$ cat config.mk
export PLATFORM = ihp-sg13g2
export DESIGN_NAME = mdio_txn_scheduler_flat
export DESIGN_NICKNAME = d
export VERILOG_FILES = /design/src/rtl/mdio_txn_scheduler_pkg.sv /design/src/rtl/mdio_txn_scheduler_if.sv /design/src/rtl/mdio_txn_scheduler_rr_arbiter.sv /design/src/rtl/mdio_txn_scheduler.sv /design/src/flat_wrapper.sv
export SDC_FILE = /design/constraint.sdc
export NUM_CORES = 1
export LEC_CHECK = 0
export BUFFER_PORTS_ARGS = -buffer_cell sg13g2_buf_2
export CAP_MARGIN = 20
export CORE_MARGIN = 24
export CORE_UTILIZATION = 52
export CTS_CLUSTER_SIZE = 7
export DETAILED_ROUTE_END_ITERATION = 6
export MAX_ROUTING_LAYER = Metal4
export PLACE_DENSITY = 0.88
export SLEW_MARGIN = 5
export SYNTH_ARGS = -nofsm -noshare
export SYNTH_HDL_FRONTEND = slang
export SYNTH_SLANG_ARGS = --single-unit
$ cat constraint.sdc
create_clock -name clk -period 3.4 [get_ports clk]
set_clock_uncertainty 0.15 [all_clocks]
set_input_delay 0.51 -clock clk [delete_from_list [all_inputs] [get_ports clk]]
set_output_delay 0.51 -clock clk [all_outputs]
set_load 0.02 [all_outputs]
$ cat src/rtl/mdio_txn_scheduler_pkg.sv
// mdio_pkg: Clause-22 frame constants, field positions, FSM state codes and frame builder.
package mdio_pkg;
    localparam int FRAME_W = 32;
    localparam logic [1:0] ST_C22 = 2'b01;
    localparam logic [1:0] OP_WR = 2'b01;
    localparam logic [1:0] OP_RD = 2'b10;
    localparam logic [1:0] TA = 2'b10;
    localparam int ST_POS = 30;
    localparam int OP_POS = 28;
    localparam int PHY_POS = 23;
    localparam int REG_POS = 18;
    localparam int TA_POS = 16;
    localparam int DATA_POS = 0;
    localparam logic [1:0] IDLE = 2'd0;
    localparam logic [1:0] ISSUE = 2'd1;
    localparam logic [1:0] WAIT = 2'd2;
    localparam logic [1:0] RESP = 2'd3;

    function automatic logic [FRAME_W-1:0] build_frame(
        input logic wr,
        input logic [4:0] phyad,
        input logic [4:0] regad,
        input logic [15:0] wdata
    );
        logic [FRAME_W-1:0] f;
        f[ST_POS +: 2] = ST_C22;
        f[OP_POS +: 2] = wr ? OP_WR : OP_RD;
        f[PHY_POS +: 5] = phyad;
        f[REG_POS +: 5] = regad;
        f[TA_POS +: 2] = TA;
        f[DATA_POS +: 16] = wr ? wdata : 16'h0000;
        return f;
    endfunction
endpackage

$ cat src/rtl/mdio_txn_scheduler_if.sv
// mdio_txn_scheduler_if: requester and MDIO-master signals; slave = scheduler side.
interface mdio_txn_scheduler_if
    import mdio_pkg::*;
#(parameter int NUM_REQ = 4);
    logic [NUM_REQ-1:0] req_valid;
    logic [NUM_REQ-1:0] req_write;
    logic [5*NUM_REQ-1:0] req_phyad;
    logic [5*NUM_REQ-1:0] req_regad;
    logic [16*NUM_REQ-1:0] req_wdata;
    logic [NUM_REQ-1:0] req_ready;
    logic [NUM_REQ-1:0] rsp_valid;
    logic [15:0] rsp_rdata;
    logic rsp_err;
    logic busy;
    logic mdio_start;
    logic [FRAME_W-1:0] t_data;
    logic mst_done;
    logic [15:0] mst_rd_data;

    modport master (
        output req_valid, req_write, req_phyad, req_regad, req_wdata, mst_done, mst_rd_data,
        input req_ready, rsp_valid, rsp_rdata, rsp_err, busy, mdio_start, t_data
    );
    modport slave (
        input req_valid, req_write, req_phyad, req_regad, req_wdata, mst_done, mst_rd_data,
        output req_ready, rsp_valid, rsp_rdata, rsp_err, busy, mdio_start, t_data
    );
endinterface

$ cat src/rtl/mdio_txn_scheduler_rr_arbiter.sv
// rr_arbiter: combinational round-robin pick, searching upward from last_grant+1 with wrap.
module rr_arbiter #(parameter int N = 4) (
    input logic [N-1:0] req,
    input logic [$clog2(N)-1:0] last_grant,
    output logic [N-1:0] grant,
    output logic [$clog2(N)-1:0] grant_idx
);
    localparam int IW = $clog2(N);
    logic found;

    always_comb begin
        found = 1'b0;
        grant_idx = '0;
        for (int k = 1; k <= N; k++) begin
            if (!found && req[(int'(last_grant) + k) % N]) begin
                found = 1'b1;
                grant_idx = IW'((int'(last_grant) + k) % N);
            end
        end
        grant = found ? ({{(N-1){1'b0}}, 1'b1} << grant_idx) : '0;
    end
endmodule

$ cat src/rtl/mdio_txn_scheduler.sv
// mdio_txn_scheduler: round-robin sharing of one MDIO master among NUM_REQ requesters.
// Optional WAIT timeout abort enabled by defining MDIO_TIMEOUT_EN.
module mdio_txn_scheduler
    import mdio_pkg::*;
#(
    parameter int NUM_REQ = 4,
    parameter int TIMEOUT_CYC = 1024
) (
    input logic clk,
    input logic reset,
    mdio_txn_scheduler_if.slave bus
);
    localparam int IW = $clog2(NUM_REQ);

    logic [1:0] state;
    logic [IW-1:0] last_grant, g_q, g_idx;
    logic [NUM_REQ-1:0] grant;
    logic wr_q;
    logic [FRAME_W-1:0] frame_q;
    logic [15:0] rdata_q;
    logic timed_out;

    rr_arbiter #(.N(NUM_REQ)) u_arb (
        .req(bus.req_valid),
        .last_grant(last_grant),
        .grant(grant),
        .grant_idx(g_idx)
    );

`ifdef MDIO_TIMEOUT_EN
    localparam int CW = $clog2(TIMEOUT_CYC);
    logic [CW-1:0] cnt;
    logic err_q;
    // err_q tracks "no done in the last WAIT cycle", so it is valid once RESP is entered
    always_ff @(posedge clk) begin
        cnt <= (!reset || state != WAIT) ? '0 : cnt + 1'b1;
        err_q <= reset && state == WAIT && !bus.mst_done;
    end
    assign timed_out = state == WAIT && cnt == CW'(TIMEOUT_CYC - 1);
    assign bus.rsp_err = state == RESP && err_q;
`else
    localparam int unused_timeout_cyc = TIMEOUT_CYC;
    assign timed_out = 1'b0;
    assign bus.rsp_err = 1'b0;
`endif

    always_ff @(posedge clk) begin
        if (!reset) begin
            state <= IDLE;
            last_grant <= IW'(NUM_REQ - 1);
            g_q <= '0;
            wr_q <= 1'b0;
            frame_q <= '0;
            rdata_q <= '0;
        end else begin
            case (state)
                IDLE: if (|bus.req_valid) begin
                    state <= ISSUE;
                    g_q <= g_idx;
                    wr_q <= bus.req_write[g_idx];
                    frame_q <= build_frame(bus.req_write[g_idx], bus.req_phyad[5*int'(g_idx) +: 5],
                                           bus.req_regad[5*int'(g_idx) +: 5], bus.req_wdata[16*int'(g_idx) +: 16]);
                end
                ISSUE: state <= WAIT;
                WAIT: if (bus.mst_done || timed_out) begin
                    state <= RESP;
                    rdata_q <= !bus.mst_done ? 16'hFFFF : wr_q ? 16'h0000 : bus.mst_rd_data;
                end
                default: begin
                    state <= IDLE;
                    last_grant <= g_q;
                end
            endcase
        end
    end

    assign bus.req_ready = (reset && state == IDLE) ? grant : '0;
    assign bus.mdio_start = state == ISSUE;
    assign bus.busy = state != IDLE;
    assign bus.t_data = (state == ISSUE || state == WAIT) ? frame_q : '0;
    assign bus.rsp_valid = state == RESP ? ({{(NUM_REQ-1){1'b0}}, 1'b1} << g_q) : '0;
    assign bus.rsp_rdata = state == RESP ? rdata_q : '0;
endmodule

$ cat src/flat_wrapper.sv
// flat-port wrapper written by rule: the top's interface ports become plain ports
module mdio_txn_scheduler_flat import mdio_pkg::*;
#(
    parameter int NUM_REQ = 4,
    parameter int TIMEOUT_CYC = 1024
)
  (clk, reset, bus_req_valid, bus_req_write, bus_req_phyad, bus_req_regad, bus_req_wdata, bus_mst_done, bus_mst_rd_data, bus_req_ready, bus_rsp_valid, bus_rsp_rdata, bus_rsp_err, bus_busy, bus_mdio_start, bus_t_data);
  mdio_txn_scheduler_if #(.NUM_REQ(NUM_REQ)) bus_i ();
  input logic clk;
  input logic reset;
  input wire logic [$bits(bus_i.req_valid)-1:0] bus_req_valid;
  input wire logic [$bits(bus_i.req_write)-1:0] bus_req_write;
  input wire logic [$bits(bus_i.req_phyad)-1:0] bus_req_phyad;
  input wire logic [$bits(bus_i.req_regad)-1:0] bus_req_regad;
  input wire logic [$bits(bus_i.req_wdata)-1:0] bus_req_wdata;
  input wire logic [$bits(bus_i.mst_done)-1:0] bus_mst_done;
  input wire logic [$bits(bus_i.mst_rd_data)-1:0] bus_mst_rd_data;
  output wire logic [$bits(bus_i.req_ready)-1:0] bus_req_ready;
  output wire logic [$bits(bus_i.rsp_valid)-1:0] bus_rsp_valid;
  output wire logic [$bits(bus_i.rsp_rdata)-1:0] bus_rsp_rdata;
  output wire logic [$bits(bus_i.rsp_err)-1:0] bus_rsp_err;
  output wire logic [$bits(bus_i.busy)-1:0] bus_busy;
  output wire logic [$bits(bus_i.mdio_start)-1:0] bus_mdio_start;
  output wire logic [$bits(bus_i.t_data)-1:0] bus_t_data;
  assign bus_i.req_valid = bus_req_valid;
  assign bus_i.req_write = bus_req_write;
  assign bus_i.req_phyad = bus_req_phyad;
  assign bus_i.req_regad = bus_req_regad;
  assign bus_i.req_wdata = bus_req_wdata;
  assign bus_i.mst_done = bus_mst_done;
  assign bus_i.mst_rd_data = bus_mst_rd_data;
  assign bus_req_ready = bus_i.req_ready;
  assign bus_rsp_valid = bus_i.rsp_valid;
  assign bus_rsp_rdata = bus_i.rsp_rdata;
  assign bus_rsp_err = bus_i.rsp_err;
  assign bus_busy = bus_i.busy;
  assign bus_mdio_start = bus_i.mdio_start;
  assign bus_t_data = bus_i.t_data;
  mdio_txn_scheduler #(.NUM_REQ(NUM_REQ), .TIMEOUT_CYC(TIMEOUT_CYC)) u_core (.clk(clk), .reset(reset), .bus(bus_i));
endmodule
$ cat ihp-sg13g2_excerpts/config.mk
# Some lines of ihp-sg13g2/config.mk
# A value set with ?= is a default, which the design's own settings replace.
export DONT_USE_CELLS += \
sg13g2_lgcp_1 \
sg13g2_sighold \
sg13g2_slgcp_1 \
sg13g2_dfrbp_2
export MIN_ROUTING_LAYER    ?= Metal2
export MAX_ROUTING_LAYER    ?= Metal5
$ cat ihp-sg13g2_excerpts/tech.lef
# Some lines of ihp-sg13g2/lef/sg13g2_tech.lef
LAYER Metal2
  TYPE ROUTING ;
  DIRECTION VERTICAL ;
  PITCH 0.48 ;
  WIDTH 0.20 ;
END Metal2
LAYER Metal3
  TYPE ROUTING ;
  DIRECTION HORIZONTAL ;
  PITCH 0.42 ;
  WIDTH 0.20 ;
END Metal3
LAYER Metal4
  TYPE ROUTING ;
  DIRECTION VERTICAL ;
  PITCH 0.48 ;
  WIDTH 0.20 ;
END Metal4
LAYER Metal5
  TYPE ROUTING ;
  DIRECTION HORIZONTAL ;
  PITCH 0.42 ;
  WIDTH 0.20 ;
END Metal5
# Some lines of ihp-sg13g2/lef/sg13g2_stdcell.lef
SITE CoreSite
  CLASS CORE ;
  SIZE 0.48 BY 3.78 ;
END CoreSite
$ cat ihp-sg13g2_excerpts/setRC.tcl
# Some lines of ihp-sg13g2/setRC.tcl
# kohm/um and pF/um, for estimates until the routed wires are extracted.
set_layer_rc -layer Metal2 -resistance 2.53519E-03 -capacitance 1.69121E-04
set_layer_rc -layer Metal3 -resistance 1.54329E-03 -capacitance 1.82832E-04
set_layer_rc -layer Metal4 -resistance 6.31424E-04 -capacitance 1.66454E-04
set_layer_rc -layer Metal5 -resistance 6.84051E-04 -capacitance 8.57431E-05
set_wire_rc -signal -resistance 2.07259E-03 -capacitance 1.73072E-04
set_wire_rc -clock -resistance 2.48603E-03 -capacitance 1.44812E-04
$ cat ihp-sg13g2_excerpts/cells.lib
/* Parts of the Liberty data used for synthesis and timing (excerpt, values as in the source).
   Cells: for some kinds of gate, the type with the most total area after synthesis (run 1). Some
   cells of the worst setup path after synthesis (run 1) are included. Delay tables are given for
   some arcs of that path. Other cells, attributes and tables are omitted. */
/* ihp-sg13g2/lib/sg13g2_stdcell_typ_1p20V_25C.lib */
library (sg13g2_stdcell_typ_1p20V_25C) {
  delay_model : table_lookup;
  capacitive_load_unit (1,pf);
  leakage_power_unit : "1pW";
  time_unit : "1ns";
  voltage_unit : "1V";
  input_threshold_pct_fall : 50;
  input_threshold_pct_rise : 50;
  nom_temperature : 25;
  nom_voltage : 1.2;
  output_threshold_pct_fall : 50;
  output_threshold_pct_rise : 50;
  slew_lower_threshold_pct_fall : 20;
  slew_lower_threshold_pct_rise : 20;
  slew_upper_threshold_pct_fall : 80;
  slew_upper_threshold_pct_rise : 80;
  operating_conditions (sg13g2_stdcell_typ_1p20V_25C) {
    process : 1;
    temperature : 25;
    voltage : 1.2;
  }
  lu_table_template (TIMING_DELAY_7x7ds1) {
    variable_1 : input_net_transition;
    variable_2 : total_output_net_capacitance;
  }
  cell (sg13g2_a21oi_1) {
    area : 9.072;
    cell_leakage_power : 114.477;
    pin (Y) {
      direction : "output";
      function : "!((A1*A2)+B1)";
    }
    pin (A1) {
      direction : "input";
      capacitance : 0.00301392;
    }
    pin (A2) {
      direction : "input";
      capacitance : 0.00304949;
    }
    pin (B1) {
      direction : "input";
      capacitance : 0.00287829;
    }
  }
  cell (sg13g2_and2_1) {
    area : 9.072;
    cell_leakage_power : 137.61;
    pin (X) {
      direction : "output";
      function : "(A*B)";
    }
    pin (A) {
      direction : "input";
      capacitance : 0.00254256;
    }
    pin (B) {
      direction : "input";
      capacitance : 0.00253612;
    }
  }
  cell (sg13g2_buf_4) {
    area : 14.5152;
    pin (X) {
      direction : "output";
      function : "A";
      timing () {
        related_pin : "A";
        timing_sense : positive_unate;
        timing_type : combinational;
        cell_rise (TIMING_DELAY_7x7ds1) {
          index_1 ("0.0186, 0.0966, 0.174, 0.3294, 0.6408, 1.263, 2.5074");
          index_2 ("0.001, 0.0936, 0.156, 0.2592, 0.432, 0.72, 1.2");
          values ( \
            "0.0708627, 0.146472, 0.190494, 0.262318, 0.382614, 0.582578, 0.915767", \
            "0.112562, 0.189354, 0.233147, 0.305124, 0.425221, 0.625319, 0.958699", \
            "0.142069, 0.221334, 0.264958, 0.336668, 0.456993, 0.657009, 0.989728", \
            "0.186016, 0.270647, 0.313167, 0.384914, 0.504516, 0.704125, 1.03711", \
            "0.250398, 0.343617, 0.387176, 0.458528, 0.576566, 0.774763, 1.10751", \
            "0.343592, 0.452729, 0.497676, 0.567669, 0.685707, 0.882699, 1.21466", \
            "0.476174, 0.609273, 0.659483, 0.731131, 0.84833, 1.04444, 1.3752" \
          );
        }
      }
    }
    pin (A) {
      direction : "input";
      capacitance : 0.00370215;
    }
  }
  cell (sg13g2_dfrbpq_1) {
    area : 48.9888;
    cell_leakage_power : 510.516;
    pin (Q) {
      direction : "output";
      function : "IQ";
    }
    pin (CLK) {
      direction : "input";
      capacitance : 0.00276968;
    }
    pin (D) {
      direction : "input";
      capacitance : 0.00141962;
    }
    pin (RESET_B) {
      direction : "input";
      capacitance : 0.00508666;
    }
    ff (IQ,IQN) {
      clear : "RESET_B'";
      clocked_on : "CLK";
      next_state : "D";
    }
  }
  cell (sg13g2_mux4_1) {
    area : 38.1024;
    cell_leakage_power : 464.975;
    pin (X) {
      direction : "output";
      function : "(A0*(!S0*!S1))+(A1*(S0*!S1))+(A2*(!S0*S1))+(A3*(S0*S1))";
    }
    pin (A0) {
      direction : "input";
      capacitance : 0.0027824;
    }
    pin (A1) {
      direction : "input";
      capacitance : 0.00275974;
    }
    pin (A2) {
      direction : "input";
      capacitance : 0.00278105;
    }
    pin (A3) {
      direction : "input";
      capacitance : 0.00284281;
    }
    pin (S0) {
      direction : "input";
      capacitance : 0.00824878;
    }
    pin (S1) {
      direction : "input";
      capacitance : 0.00501805;
    }
  }
  cell (sg13g2_nor3_1) {
    area : 9.072;
    pin (Y) {
      direction : "output";
      function : "!(A+B+C)";
      timing () {
        related_pin : "A";
        timing_sense : negative_unate;
        timing_type : combinational;
        cell_rise (TIMING_DELAY_7x7ds1) {
          index_1 ("0.0186, 0.0966, 0.174, 0.3294, 0.6408, 1.263, 2.5074");
          index_2 ("0.001, 0.0234, 0.039, 0.0648, 0.108, 0.18, 0.3");
          values ( \
            "0.0767666, 0.275602, 0.412142, 0.637529, 1.01487, 1.64369, 2.69153", \
            "0.10234, 0.302984, 0.439952, 0.666129, 1.04405, 1.67329, 2.72087", \
            "0.117871, 0.324683, 0.461865, 0.68812, 1.06613, 1.6956, 2.74491", \
            "0.138629, 0.36402, 0.503558, 0.730314, 1.10864, 1.73853, 2.78774", \
            "0.162883, 0.429912, 0.579687, 0.813857, 1.19485, 1.82446, 2.87327", \
            "0.189889, 0.530382, 0.701577, 0.958264, 1.3575, 1.99605, 3.04455", \
            "0.23146, 0.67351, 0.885641, 1.18532, 1.63072, 2.31122, 3.38852" \
          );
        }
      }
    }
    pin (A) {
      direction : "input";
      capacitance : 0.00301098;
    }
    pin (B) {
      direction : "input";
      capacitance : 0.00302226;
    }
    pin (C) {
      direction : "input";
      capacitance : 0.00289876;
    }
  }
}
## Cells and area after synthesis (run 1), for the excerpt's cell types

Instances and area:

| library cell | count | total area (µm²) |
|---|---|---|
| dfrbpq_1 | 51 | 2498.4 |
| mux4_1 | 26 | 990.7 |
| a21oi_1 | 49 | 444.5 |
| and2_1 | 49 | 444.5 |
| nor3_1 | 23 | 208.7 |
| buf_4 | 5 | 72.6 |
| other types (23) | 169 | 1435.2 |
| total | 372 | 6094.6 |

## Worst setup path after synthesis (run 1), arc by arc

No wires, ideal clock.

- Kind: input port to output port
- Input arrival: 0.5100 ns

Arc by arc:

| library cell | arc | edges | input slew (ns) | load (pF) | cell delay (ns) | arrival at the output (ns) |
|---|---|---|---|---|---|---|
| nor2b_1 | B_N -> Y | fall -> fall | 0.0000 | 0.0055 | 0.0618 | 0.5718 |
| a21o_1 | B1 -> X | fall -> fall | 0.0308 | 0.0029 | 0.1008 | 0.6726 |
| a221oi_1 | B1 -> Y | fall -> rise | 0.0275 | 0.0039 | 0.1242 | 0.7968 |
| buf_4 | A -> X | rise -> rise | 0.1177 | 0.0401 | 0.1533 | 0.9501 |
| buf_2 | A -> X | rise -> rise | 0.0594 | 0.0402 | 0.1361 | 1.0862 |
| inv_1 | A -> Y | rise -> fall | 0.0916 | 0.0030 | 0.0454 | 1.1316 |
| nor3_1 | A -> Y | fall -> rise | 0.0300 | 0.0200 | 0.2494 | 1.3810 |

- Arrival time: 1.3810 ns
- Data required time: 2.7400 ns
- Slack: 1.3590 ns

==> metrics.md, run 1 <==
| Metric | Value |
|---|---|
| Total global routing overflow | `0` |
| CP Data Required Time | `roughly 3400 ps` |
| Worst Setup End Kind | `flop` |
| Multi-input gate area | `3050 sq um` |
| Final setup violation count | `0` |
| Initial Util | `a little under three fifths` |
| Vias | `~3400` |
| Post-CTS Hold Buffers | `0` |
| Post-synth cell types | `29` |
| Area delta synth->final | `34.1%` |
| Crit-path max FO | `8` |
| Most common cell after layout, fill and taps aside | `buf_2` |
| Clock Path Buffers | `2` |
| Number of warnings issued by yosys | `1` |
| First-pass GRT wire length | `about 26 mm` |
| Fmax | `between 400 and 500 MHz` |
| #FFs+latches synth | `just over 50` |
| Worst Reg-to-Reg Cells | `8` |
| Cell area power density | `about 190 nW/um^2` |
| FF+latch area | `around 2500 sq um` |
| Hold/Removal Path Class | `reg -> reg` |
| Wire length on Metal2 | `around 10 mm` |
| Worst hold margin | `about 150 ps` |
| Die ar. | `24400 sq um` |
| TritonCTS clock tree | `done` |
| P_leak | `roughly 230 nW` |
| Fraction of layout cells with a size suffix above 1 | `a little under a third` |
| Sink Count | `around 50` |
| Core Area | `around 11000 sq um` |
| Final Hold Vio Count | `0` |
| Arrival time at the worst endpoint | `between 2000 and 2500 ps` |
| Period utilisation layout | `between 60% and 70%` |
| CTS-repair resized insts | `0` |
| # diodes | `0` |
| Slew @ Worst Pin | `roughly 420 ps` |
| Chip width | `between 150 and 200 um` |
| Dpl ws | `around 870 ps` |
| DRT iter0 DRCs | `285` |
| Skew-Pair Late Insertion Delay | `approximately 230 ps` |
| Max-fanout violation count | `0` |
| Final Critical Period | `around 2300 ps` |
| Metal3 routed WL | `~7.5 mm` |
| Most frequent cells in the layout | `187 x buf_2, 51 x dfrbpq_1, 51 x tiehi, 49 x and2_1, 49 x a21oi_1` |
| Setup bufs post-CTS | `0` |
| Vias per std cell | `around 5.5` |
| Largest net degree at the start of global routing | `9` |
| I/O pin total | `between 150 and 200` |
| Vias in the first global route | `~3600` |
| Fin Setup TNS | `0 ps` |
| Pre-Repair DR Iteration Count | `4` |
| DIE HEIGHT | `156 um` |
| GP Congestion | `between 0.7 and 0.8` |
| Routed wl Metal4 | `771 um` |
| Fillers | `between 500 and 600` |
| Rows | `27` |
| WHS Path Cells | `2` |
| Clk root buf | `buf_4` |
| Max-slew headroom | `about 83%` |
| H-tree depth | `3` |
| Post-Syn Area | `6090 sq um` |
| Gr usage total | `between 10% and 20%` |
| VDD IR-drop max | `around 2.1 mV` |
| Post-DP HPWL | `roughly 16 mm` |
| Synth Area per Inst | `16.4 sq um` |
| Port Buffers | `186` |
| Status | `complete, no violations` |
| Final #Nets | `roughly 750` |
| Cells after synthesis | `around 370` |
| WL final | `around 18 mm` |
| Post-DRT Antenna Nets | `0` |
| Sequential area share after synthesis | `around 40%` |
| Worst Setup Start Kind | `input pin` |
| Detail-routed net length per standard cell | `a little under 30 um` |
| Max cap viols | `0` |
| Tapcell Cnt | `0` |
| CTS Buf Count | `9` |
| Clock transition at path regs | `50 ps` |
| Residual DRC | `0` |
| Initial antenna violation count | `0` |
| RSZ-0062 raised after global routing | `no` |
| Crit Path Category | `in -> reg` |
| Slew Viols, Final | `0` |
| Setup ws final | `1070 ps` |
[stage by stage]
step,utilization [%],std cells,power (W),cell area (sq um)
2_1_floorplan,-,424,0.00119,6470
3_3_place_gp,72.7,609,0.00130,8020
3_5_place_dp,72.7,609,0.00132,8020
4_1_cts,74.2,623,0.00155,8170
5_1_grt,74.2,623,0.00161,8170
6_report,74.2,623,0.00155,8170
[area by class of cell]
class / instances / share of cell area, %
tie: 54 / 4.79
clock inverter: 5 / 0.333
sequential: 51 / 30.6
multi-input combinational: 260 / 37.4
timing repair buffer: 223 / 24.0
inverter: 21 / 1.40
clock buffer: 9 / 1.60
[report_power, final]
part           internal (W)  total (W)  switching, W
logic              0.000193   0.000406      0.000213
clock network      0.000102   0.000235      0.000133
registers          0.000882   0.000906     0.0000239
total               0.00118    0.00155      0.000369
[routing by layer]
| layer | track usage [%] | vias up | share of wire, % |
|---|---|---|---|
| Metal5 | - | - | 0 |
| Metal4 | 0.244 | 0 | 4.2 |
| Metal3 | 14.2 | 110 | 41 |
| Metal2 | 26.4 | 1532 | 55 |
| Metal1 | - | 1768 | - |
[path summary, 6_finish.rpt]
path	start	to	slack, ps
max	bus_req_valid[1]	u_core.frame_q[9]	1070
min	u_core.frame_q[6]	u_core.frame_q[6]	150
max reg2reg	u_core.last_grant[1]	u_core.frame_q[9]	1150
min reg2reg	u_core.frame_q[6]	u_core.frame_q[6]	150
[logic make-up (layout without fill, tap and decap cells)]
group           count (synthesis)  in the layout  synth area share (%)
simple gates                  161            161                  22.4
other cells                     2             54                 0.238
compound gates                 70             70                  10.6
xor+xnor                        1              1                 0.238
flops                          51             51                  41.0
mux                            28             28                  16.9
buf+inv                        59            258                  8.66
[flip-flops by register name, summed over array words and instances, names as in the netlist]
signal / count
u_core.frame_q: 29
u_core.g_q: 2
u_core.last_grant: 2
u_core.rdata_q: 16
u_core.state: 2
[worst max-delay path: stages]
cell and delay [ps]:
buf_2 70, nor2b_1 80, a21o_1 110, a221oi_1 360
buf_2 280, buf_1 370, mux4_1 340, o21ai_1 70
a21oi_1 80
[Yosys cell counts]
master | number | share of area [%]
nand3b_1 | 2 | 0.42
nor2_1 | 23 | 2.7
or4_1 | 1 | 0.24
o21ai_1 | 18 | 2.7
tiehi | 1 | 0.12
dfrbpq_1 | 51 | 41
buf_8 | 6 | 2.3
nor2_2 | 1 | 0.18
buf_2 | 2 | 0.30
nor2b_1 | 2 | 0.30
and4_1 | 2 | 0.48
a21o_1 | 2 | 0.42
mux4_1 | 26 | 16
nand3_1 | 5 | 0.74
or2_1 | 1 | 0.15
a221oi_1 | 1 | 0.24
buf_4 | 5 | 1.2
tielo | 1 | 0.12
buf_1 | 25 | 3.0
and3_1 | 1 | 0.21
nand2b_1 | 3 | 0.45
a21oi_1 | 49 | 7.3
xor2_1 | 1 | 0.24
inv_1 | 21 | 1.9
nand2_1 | 47 | 5.6
nor3_1 | 23 | 3.4
nand2_2 | 1 | 0.18
mux2_1 | 2 | 0.60
and2_1 | 49 | 7.3
Note: power is estimated with default switching activity, not from simulation.
==> run 2, diff against run 1 <==
Settings changed: CORE_UTILIZATION 52 to 48, PLACE_DENSITY 0.88 to 0.82.
Clock period 3.4 ns to 2.3 ns, I/O delays scaled along.
==> run 2 against run 1 <==
Combinational power rose by 44%. Non-clock buffer count increased by 1. Register-to-register slack got worse by 730 ps. Sequential power increased by 48%. Worst setup slack worse by 770 ps. Total power is 47% higher. Routed wire length shrank 6.9%. First-iteration DRC count shrank 21%. Critical path depth is 1 lower. Critical endpoint is now bus_req_ready[0]. Largest power group unchanged.
==> metrics.md, run 2 (synthesis gave the netlist of run 1 again) <==
| Metric | Value |
|---|---|
| Vias in the first global route | `3568 (-0.056%)` |
| Crit Path Category | `reg -> out` |
| Port Buffers | `186 (unchanged)` |
| Crit-path max FO | `8 (unchanged)` |
| Skew-Pair Late Insertion Delay | `230 ps (about the same)` |
| H-tree depth | `3 (unchanged)` |
| Largest net degree at the start of global routing | `9 (unchanged)` |
| Top flop regs | `u_core.frame_q (29), u_core.rdata_q (16)` |
| Chip width | `161 um (+2.8%)` |
| Most frequent cells in the layout | `187 x buf_2, 51 x dfrbpq_1, 51 x tiehi, 49 x and2_1, 49 x a21oi_1` |
| Placed Cells incl. Taps | `610 (+0.16%)` |
| Clock Path Buffers | `2 (unchanged)` |
| Max-slew headroom | `84.9% (+1.8 points)` |
| First-pass GRT wire length | `25.3 mm (-3.7%)` |
| Period utilisation layout | `around 87%` |
| Post-DP HPWL | `14.8 mm (-6.7%)` |
| CP Data Required Time | `1800 ps (-1560 ps)` |
| Final Hold Vio Count | `0 (unchanged)` |
| Reg power frac | `59.0% (+0.4 points)` |
| I/O pin total | `190 (unchanged)` |
| Worst Reg-to-Reg Cells | `8 (unchanged)` |
| NetSw | `0.000527 W (+43%)` |
| VDD IR-drop max | `8.04 mV (+280%)` |
| Total global routing overflow | `0 (unchanged)` |
| Die ar. | `25800 sq um (+5.7%)` |
| Core Area | `12300 sq um (+12%)` |
| Initial antenna violation count | `0 (unchanged)` |
| Max cap viols | `0 (unchanged)` |
| Post-CTS Hold Buffers | `0 (unchanged)` |
| Clock transition at path regs | `50 ps (about the same)` |
| GP Congestion | `0.770 (-1.2%)` |
| Final #Nets | `752 (+0.13%)` |
| DIE HEIGHT | `161 um (+2.8%)` |
| Final Non-Filler Cells | `624 (+0.16%)` |
| Vias per std cell | `5.35 (-2.3%)` |
| Most common cell after layout, fill and taps aside | `buf_2` |
| CP Cell Sequence | `nand2_1, a21o_1, a221oi_1, buf_1, buf_2, nand2_1, nor3_1, buf_2` |
| Switching share of power | `23.3% (-0.61 points)` |
| TritonCTS clock tree | `done` |
| CTS-repair resized insts | `0 (unchanged)` |
| Slew Viols, Final | `0 (unchanged)` |
| Fmax | `between 500 and 600 MHz` |
| Area delta synth->final | `34.2% (about the same)` |
| Pre-Repair DR Iteration Count | `4 (unchanged)` |
| Clk root buf | `buf_4` |
| Max reg flops | `29 (unchanged)` |
| Max-fanout violation count | `0 (unchanged)` |
| Family with the most delay on the worst path | `buffers and inverters` |
| Buf+Inv Stages, Crit Path | `3 (unchanged)` |
| Fin Setup TNS | `0 ps (unchanged)` |
| Int Power | `0.00174 W (+48%)` |
| CTS Buf Count | `9 (unchanged)` |
| Initial Util | `49.5% (-5.8 points)` |
| WP depth | `8 (-1)` |
| Hold/Removal Path Class | `reg -> reg` |
| Cell area power density | `277 nW/um^2 (+46%)` |
| Slew @ Worst Pin | `378 ps (-43.9 ps)` |
| Rows | `29 (+7.4%)` |
| RSZ-0062 raised after global routing | `no` |
| DRT iter0 DRCs | `225 (-21%)` |
| Combinational Power Share | `25.8% (-0.4 points)` |
| Worst Setup Start Kind | `flop` |
| Worst Setup End Kind | `output port` |
| Detail-routed net length per standard cell | `27.2 um (-7.1%)` |
| P_leak | `301 nW (+33%)` |
| Residual DRC | `0 (unchanged)` |
| Most flop-heavy register | `u_core.frame_q` |
| Slowest-stage cell, CP | `dfrbpq_1` |
| WL final | `17.0 mm (-6.9%)` |
| Post-DRT Antenna Nets | `0 (unchanged)` |
| Gr usage total | `12.1% (-1.5 points)` |
| Setup bufs post-CTS | `0 (unchanged)` |
| Status | `complete, no violations` |
| Fraction of layout cells with a size suffix above 1 | `31.7% (-0.051 points)` |
| Sink Count | `51 (unchanged)` |
| Final setup violation count | `0 (unchanged)` |
| Vias | `3338 (-2.1%)` |
| WHS Path Cells | `2 (unchanged)` |
| Final Critical Period | `roughly 2000 ps` |
| # diodes | `0 (unchanged)` |
| Clock power share | `15.2% (about the same)` |
| Arrival time at the worst endpoint | `1500 ps (-780 ps)` |
| Tapcell Cnt | `0 (unchanged)` |
| Slowest Stage Delay on Critical Path | `270 ps (-100 ps)` |
==> run 2: tightest hold or removal path, delay by kind of cell, from the launching register on <==
kind,cells,cell delay [ps]
DFF,1,180
AOI/OAI and AO/OA,1,50
buffers and inverters,1,30
==> run 2: power by group through the flow <==
stage | Combinational [W] | Sequential (W) | Clock [W]
floorplan | 0.000415 | 0.00134 | 0
global placement | 0.000568 | 0.00135 | 0
detailed placement | 0.000584 | 0.00136 | 0
global route | 0.000640 | 0.00134 | 0.000390
CTS | 0.000586 | 0.00134 | 0.000356
finish | 0.000586 | 0.00134 | 0.000344
==> run 2: cell type report <==
class,instances,area [sq um]
Fill cell,654,4130
Clock buffer,9,131
Tie cell,54,392
Multi-Input combinational cell,260,3050
Inverter,21,114
Sequential cell,51,2500
Timing Repair Buffer,224,1970
Clock inverter,5,27.2
==> run 2: routing by layer <==
metal	global-route usage, %	vias up	part of all wire [%]	wire (um)
Metal1	-	1777	-	-
Metal2	22.2	1474	52	8820
Metal3	13.5	87	44	7490
Metal4	0.383	0	3.8	640
Metal5	-	-	0	0
==> run 2: final timing paths <==
check / startpoint / to / slack, ps
min: u_core.frame_q[17] / u_core.frame_q[17] / 150
max: u_core.last_grant[1] / bus_req_ready[0] / 310
min reg2reg: u_core.frame_q[17] / u_core.frame_q[17] / 150
max reg2reg: u_core.last_grant[1] / u_core.frame_q[15] / 420
==> run 2: per-stage QoR <==
stage / hold WS (ps) / cell area, sq um / total power (W) / setup slack, ps / utilization (%)
floorplan: 119 / 6470 / 0.00176 / 589 / -
global placement: 131 / 8020 / 0.00192 / 361 / 65.2
detailed placement: 140 / 8020 / 0.00194 / 278 / 65.2
CTS: 145 / 8180 / 0.00228 / 301 / 66.4
global route: 130 / 8180 / 0.00237 / 157 / 66.4
finish: 150 / 8180 / 0.00227 / 307 / 66.4
==> run 3, diff against run 2 <==
Settings changed: CELL_PAD_IN_SITES_DETAIL_PLACEMENT from default to 1, CELL_PAD_IN_SITES_GLOBAL_PLACEMENT from default to 1, CORE_UTILIZATION 48 to 36, PLACE_DENSITY 0.82 to default, PLACE_DENSITY_LB_ADDON from default to 0.15.
==> run 3 against run 2 <==
Total power increased by 1.5%. Via count decreased by 3.3%. Critical path depth decreased by 1. Global-route usage decreased by 1.4 points. Register-to-register slack about the same. Flip-flop and latch count unchanged. Clock power increased by 2%. Combinational power increased by 4.4%. Sequential share of layout area decreased by 0.28 points. Routed wire length increased by 9.7%.
==> metrics.md, run 3 (synthesis gave the netlist of run 1 again) <==
| Metric | Value |
|---|---|
| Max cap viols | `0 (unchanged)` |
| Core Area | `16200 sq um (+32%)` |
| First-pass GRT wire length | `26.9 mm (+6.0%)` |
| Rows | `33 (+14%)` |
| Vias per std cell | `5.14 (-3.9%)` |
| Placed Cells incl. Taps | `614 (+0.66%)` |
| # diodes | `0 (unchanged)` |
| Most frequent cells in the layout | `191 x buf_2, 51 x dfrbpq_1, 51 x tiehi, 49 x and2_1, 49 x a21oi_1` |
| Most flop-heavy register | `u_core.frame_q` |
| Setup ws final | `227 ps (-80.8 ps)` |
| Area delta synth->final | `35.5%` |
| DRT iter0 DRCs | `151 (-33%)` |
| Total global routing overflow | `0 (unchanged)` |
| GP Congestion | `0.739 (-4.0%)` |
| Gr usage total | `10.8% (-1.4 points)` |
| Skew-Pair Late Insertion Delay | `230 ps (about the same)` |
| Setup bufs post-CTS | `0 (unchanged)` |
| I/O pin total | `190 (unchanged)` |
| Post-DP HPWL | `16.3 mm (+10%)` |
| Final setup violation count | `0 (unchanged)` |
| Clock transition at path regs | `50 ps (about the same)` |
| Hold wc startpoint | `u_core.frame_q[17]` |
| WHS Endpoint | `u_core.frame_q[17]` |
| DIE HEIGHT | `178 um (+11%)` |
| TritonCTS clock tree | `done` |
| VDD IR-drop max | `7.86 mV (-2.2%)` |
| Period utilisation layout | `90.2% (+3.5 points)` |
| Initial Util | `37.6% (-12 points)` |
| Tapcell Cnt | `0 (unchanged)` |
| Max reg flops | `29 (unchanged)` |
| Residual DRC | `0 (unchanged)` |
| Fillers | `1205 (+84%)` |
| Fmax | `482 MHz (-3.9%)` |
| Pre-Repair DR Iteration Count | `4 (unchanged)` |
| Final #Nets | `756 (+0.53%)` |
| Hold/Removal Path Class | `reg -> reg` |
| RSZ-0062 raised after global routing | `no` |
| Reg2reg setup slack | `410 ps (about the same)` |
| Final Hold Vio Count | `0 (unchanged)` |
| Crit Reg-Reg Startpoint | `u_core.last_grant[1]` |
| H-tree depth | `3 (unchanged)` |
| Crit Path Category | `reg -> out` |
| CTS-repair resized insts | `0 (unchanged)` |
| Slew @ Worst Pin | `392 ps (+13.9 ps)` |
| Sink Count | `51 (unchanged)` |
| Status | `complete, no violations` |
| Clock Path Buffers | `2 (unchanged)` |
| Dpl ws | `271 ps (-7.57 ps)` |
| CTS Buf Count | `9 (unchanged)` |
| Worst Setup End Kind | `output port` |
| Max-fanout violation count | `0 (unchanged)` |
| Final Critical Period | `2070 ps (+80.8 ps)` |
| Chip width | `178 um (+11%)` |
| Post-DRT Antenna Nets | `0 (unchanged)` |
| Overall Power | `0.00230 W (+1.5%)` |
| WHS Path Cells | `2 (unchanged)` |
| P_leak | `475 nW (+58%)` |
| Worst Setup Start Kind | `flop` |
| Port Buffers | `186 (unchanged)` |
| Largest net degree at the start of global routing | `9 (unchanged)` |
| Fraction of layout cells with a size suffix above 1 | `32.6% (+0.91 points)` |
| Clk root buf | `buf_4` |
| Cell area power density | `279 nW/um^2 (+0.55%)` |
| Fin Setup TNS | `0 ps (unchanged)` |
| Worst Reg-to-Reg Cells | `8 (unchanged)` |
| Most common cell after layout, fill and taps aside | `buf_2` |
| Arrival time at the worst endpoint | `1580 ps (+80 ps)` |
| Max-slew headroom | `84.4% (-0.56 points)` |
| Slew Viols, Final | `0 (unchanged)` |
| Crit-path max FO | `8 (unchanged)` |
| Initial antenna violation count | `0 (unchanged)` |
| CP Data Required Time | `1800 ps (about the same)` |
| Vias in the first global route | `3610 (+1.2%)` |
| WL final | `18.6 mm (+9.7%)` |
| Vias | `3229 (-3.3%)` |
| Post-CTS Hold Buffers | `0 (unchanged)` |
| Die ar. | `31700 sq um (+23%)` |
| Detail-routed net length per standard cell | `29.6 um (+9.0%)` |
| Worst r2r dst | `u_core.frame_q[10]` |
| Top flop regs | `u_core.frame_q (29), u_core.rdata_q (16)` |
| Final Non-Filler Cells | `628 (+0.64%)` |
run 3: per-stage QoR:
| step | cell area (sq um) | hold WS (ps) | utilization, % |
|---|---|---|---|
| final | 8260 | 144 | 50.9 |
| after global placement | 8100 | 132 | 49.9 |
| after CTS | 8260 | 142 | 50.9 |
| after detailed placement | 8100 | 135 | 49.9 |
| after global routing | 8260 | 130 | 50.9 |
| after floorplan | 6470 | 119 | - |
run 3: report_power, final:
group / total (W) / internal, W / switching, W
registers: 0.00134 / 0.00130 / 0.0000343
clock network: 0.000351 / 0.000151 / 0.000200
logic: 0.000612 / 0.000298 / 0.000314
run 3: layout make-up:
type                       instances  area (sq um)  share of cell area (%)
clock inverter                     5          27.2                   0.330
multi-input combinational        260          3050                    37.0
timing repair buffer             228          2040                    24.7
clock buffer                       9           131                    1.58
sequential                        51          2500                    30.3
tie                               54           392                    4.75
inverter                          21           114                    1.38
run 3: worst max-delay path by stage:
stage / start / to / cells past startpoint
final: u_core.last_grant[1] / bus_req_ready[2] / 7
after global routing: u_core.last_grant[1] / bus_req_ready[2] / 7
after CTS: u_core.last_grant[1] / bus_req_ready[2] / 7
after detailed placement: bus_req_valid[0] / u_core.frame_q[10] / 9
after global placement: bus_req_valid[1] / u_core.frame_q[8] / 9
after floorplan: bus_req_valid[1] / bus_req_ready[2] / 7
run 3: per-layer routing:
layer   GRT usage (%)  routed length, um  vias up
Metal2           19.5              10100     1419
Metal1              -                  -     1784
Metal4          0.172                199        0
Metal5              -                  0        -
Metal3           12.2               8340       26
run 3: worst max-delay path, stage by stage, from the launching register on:
cell	delay, ps
dfrbpq_1	270
nand2_1	100
a21o_1	140
a221oi_1	340
buf_8	190
inv_1	40
nor3_1	120
buf_2	150
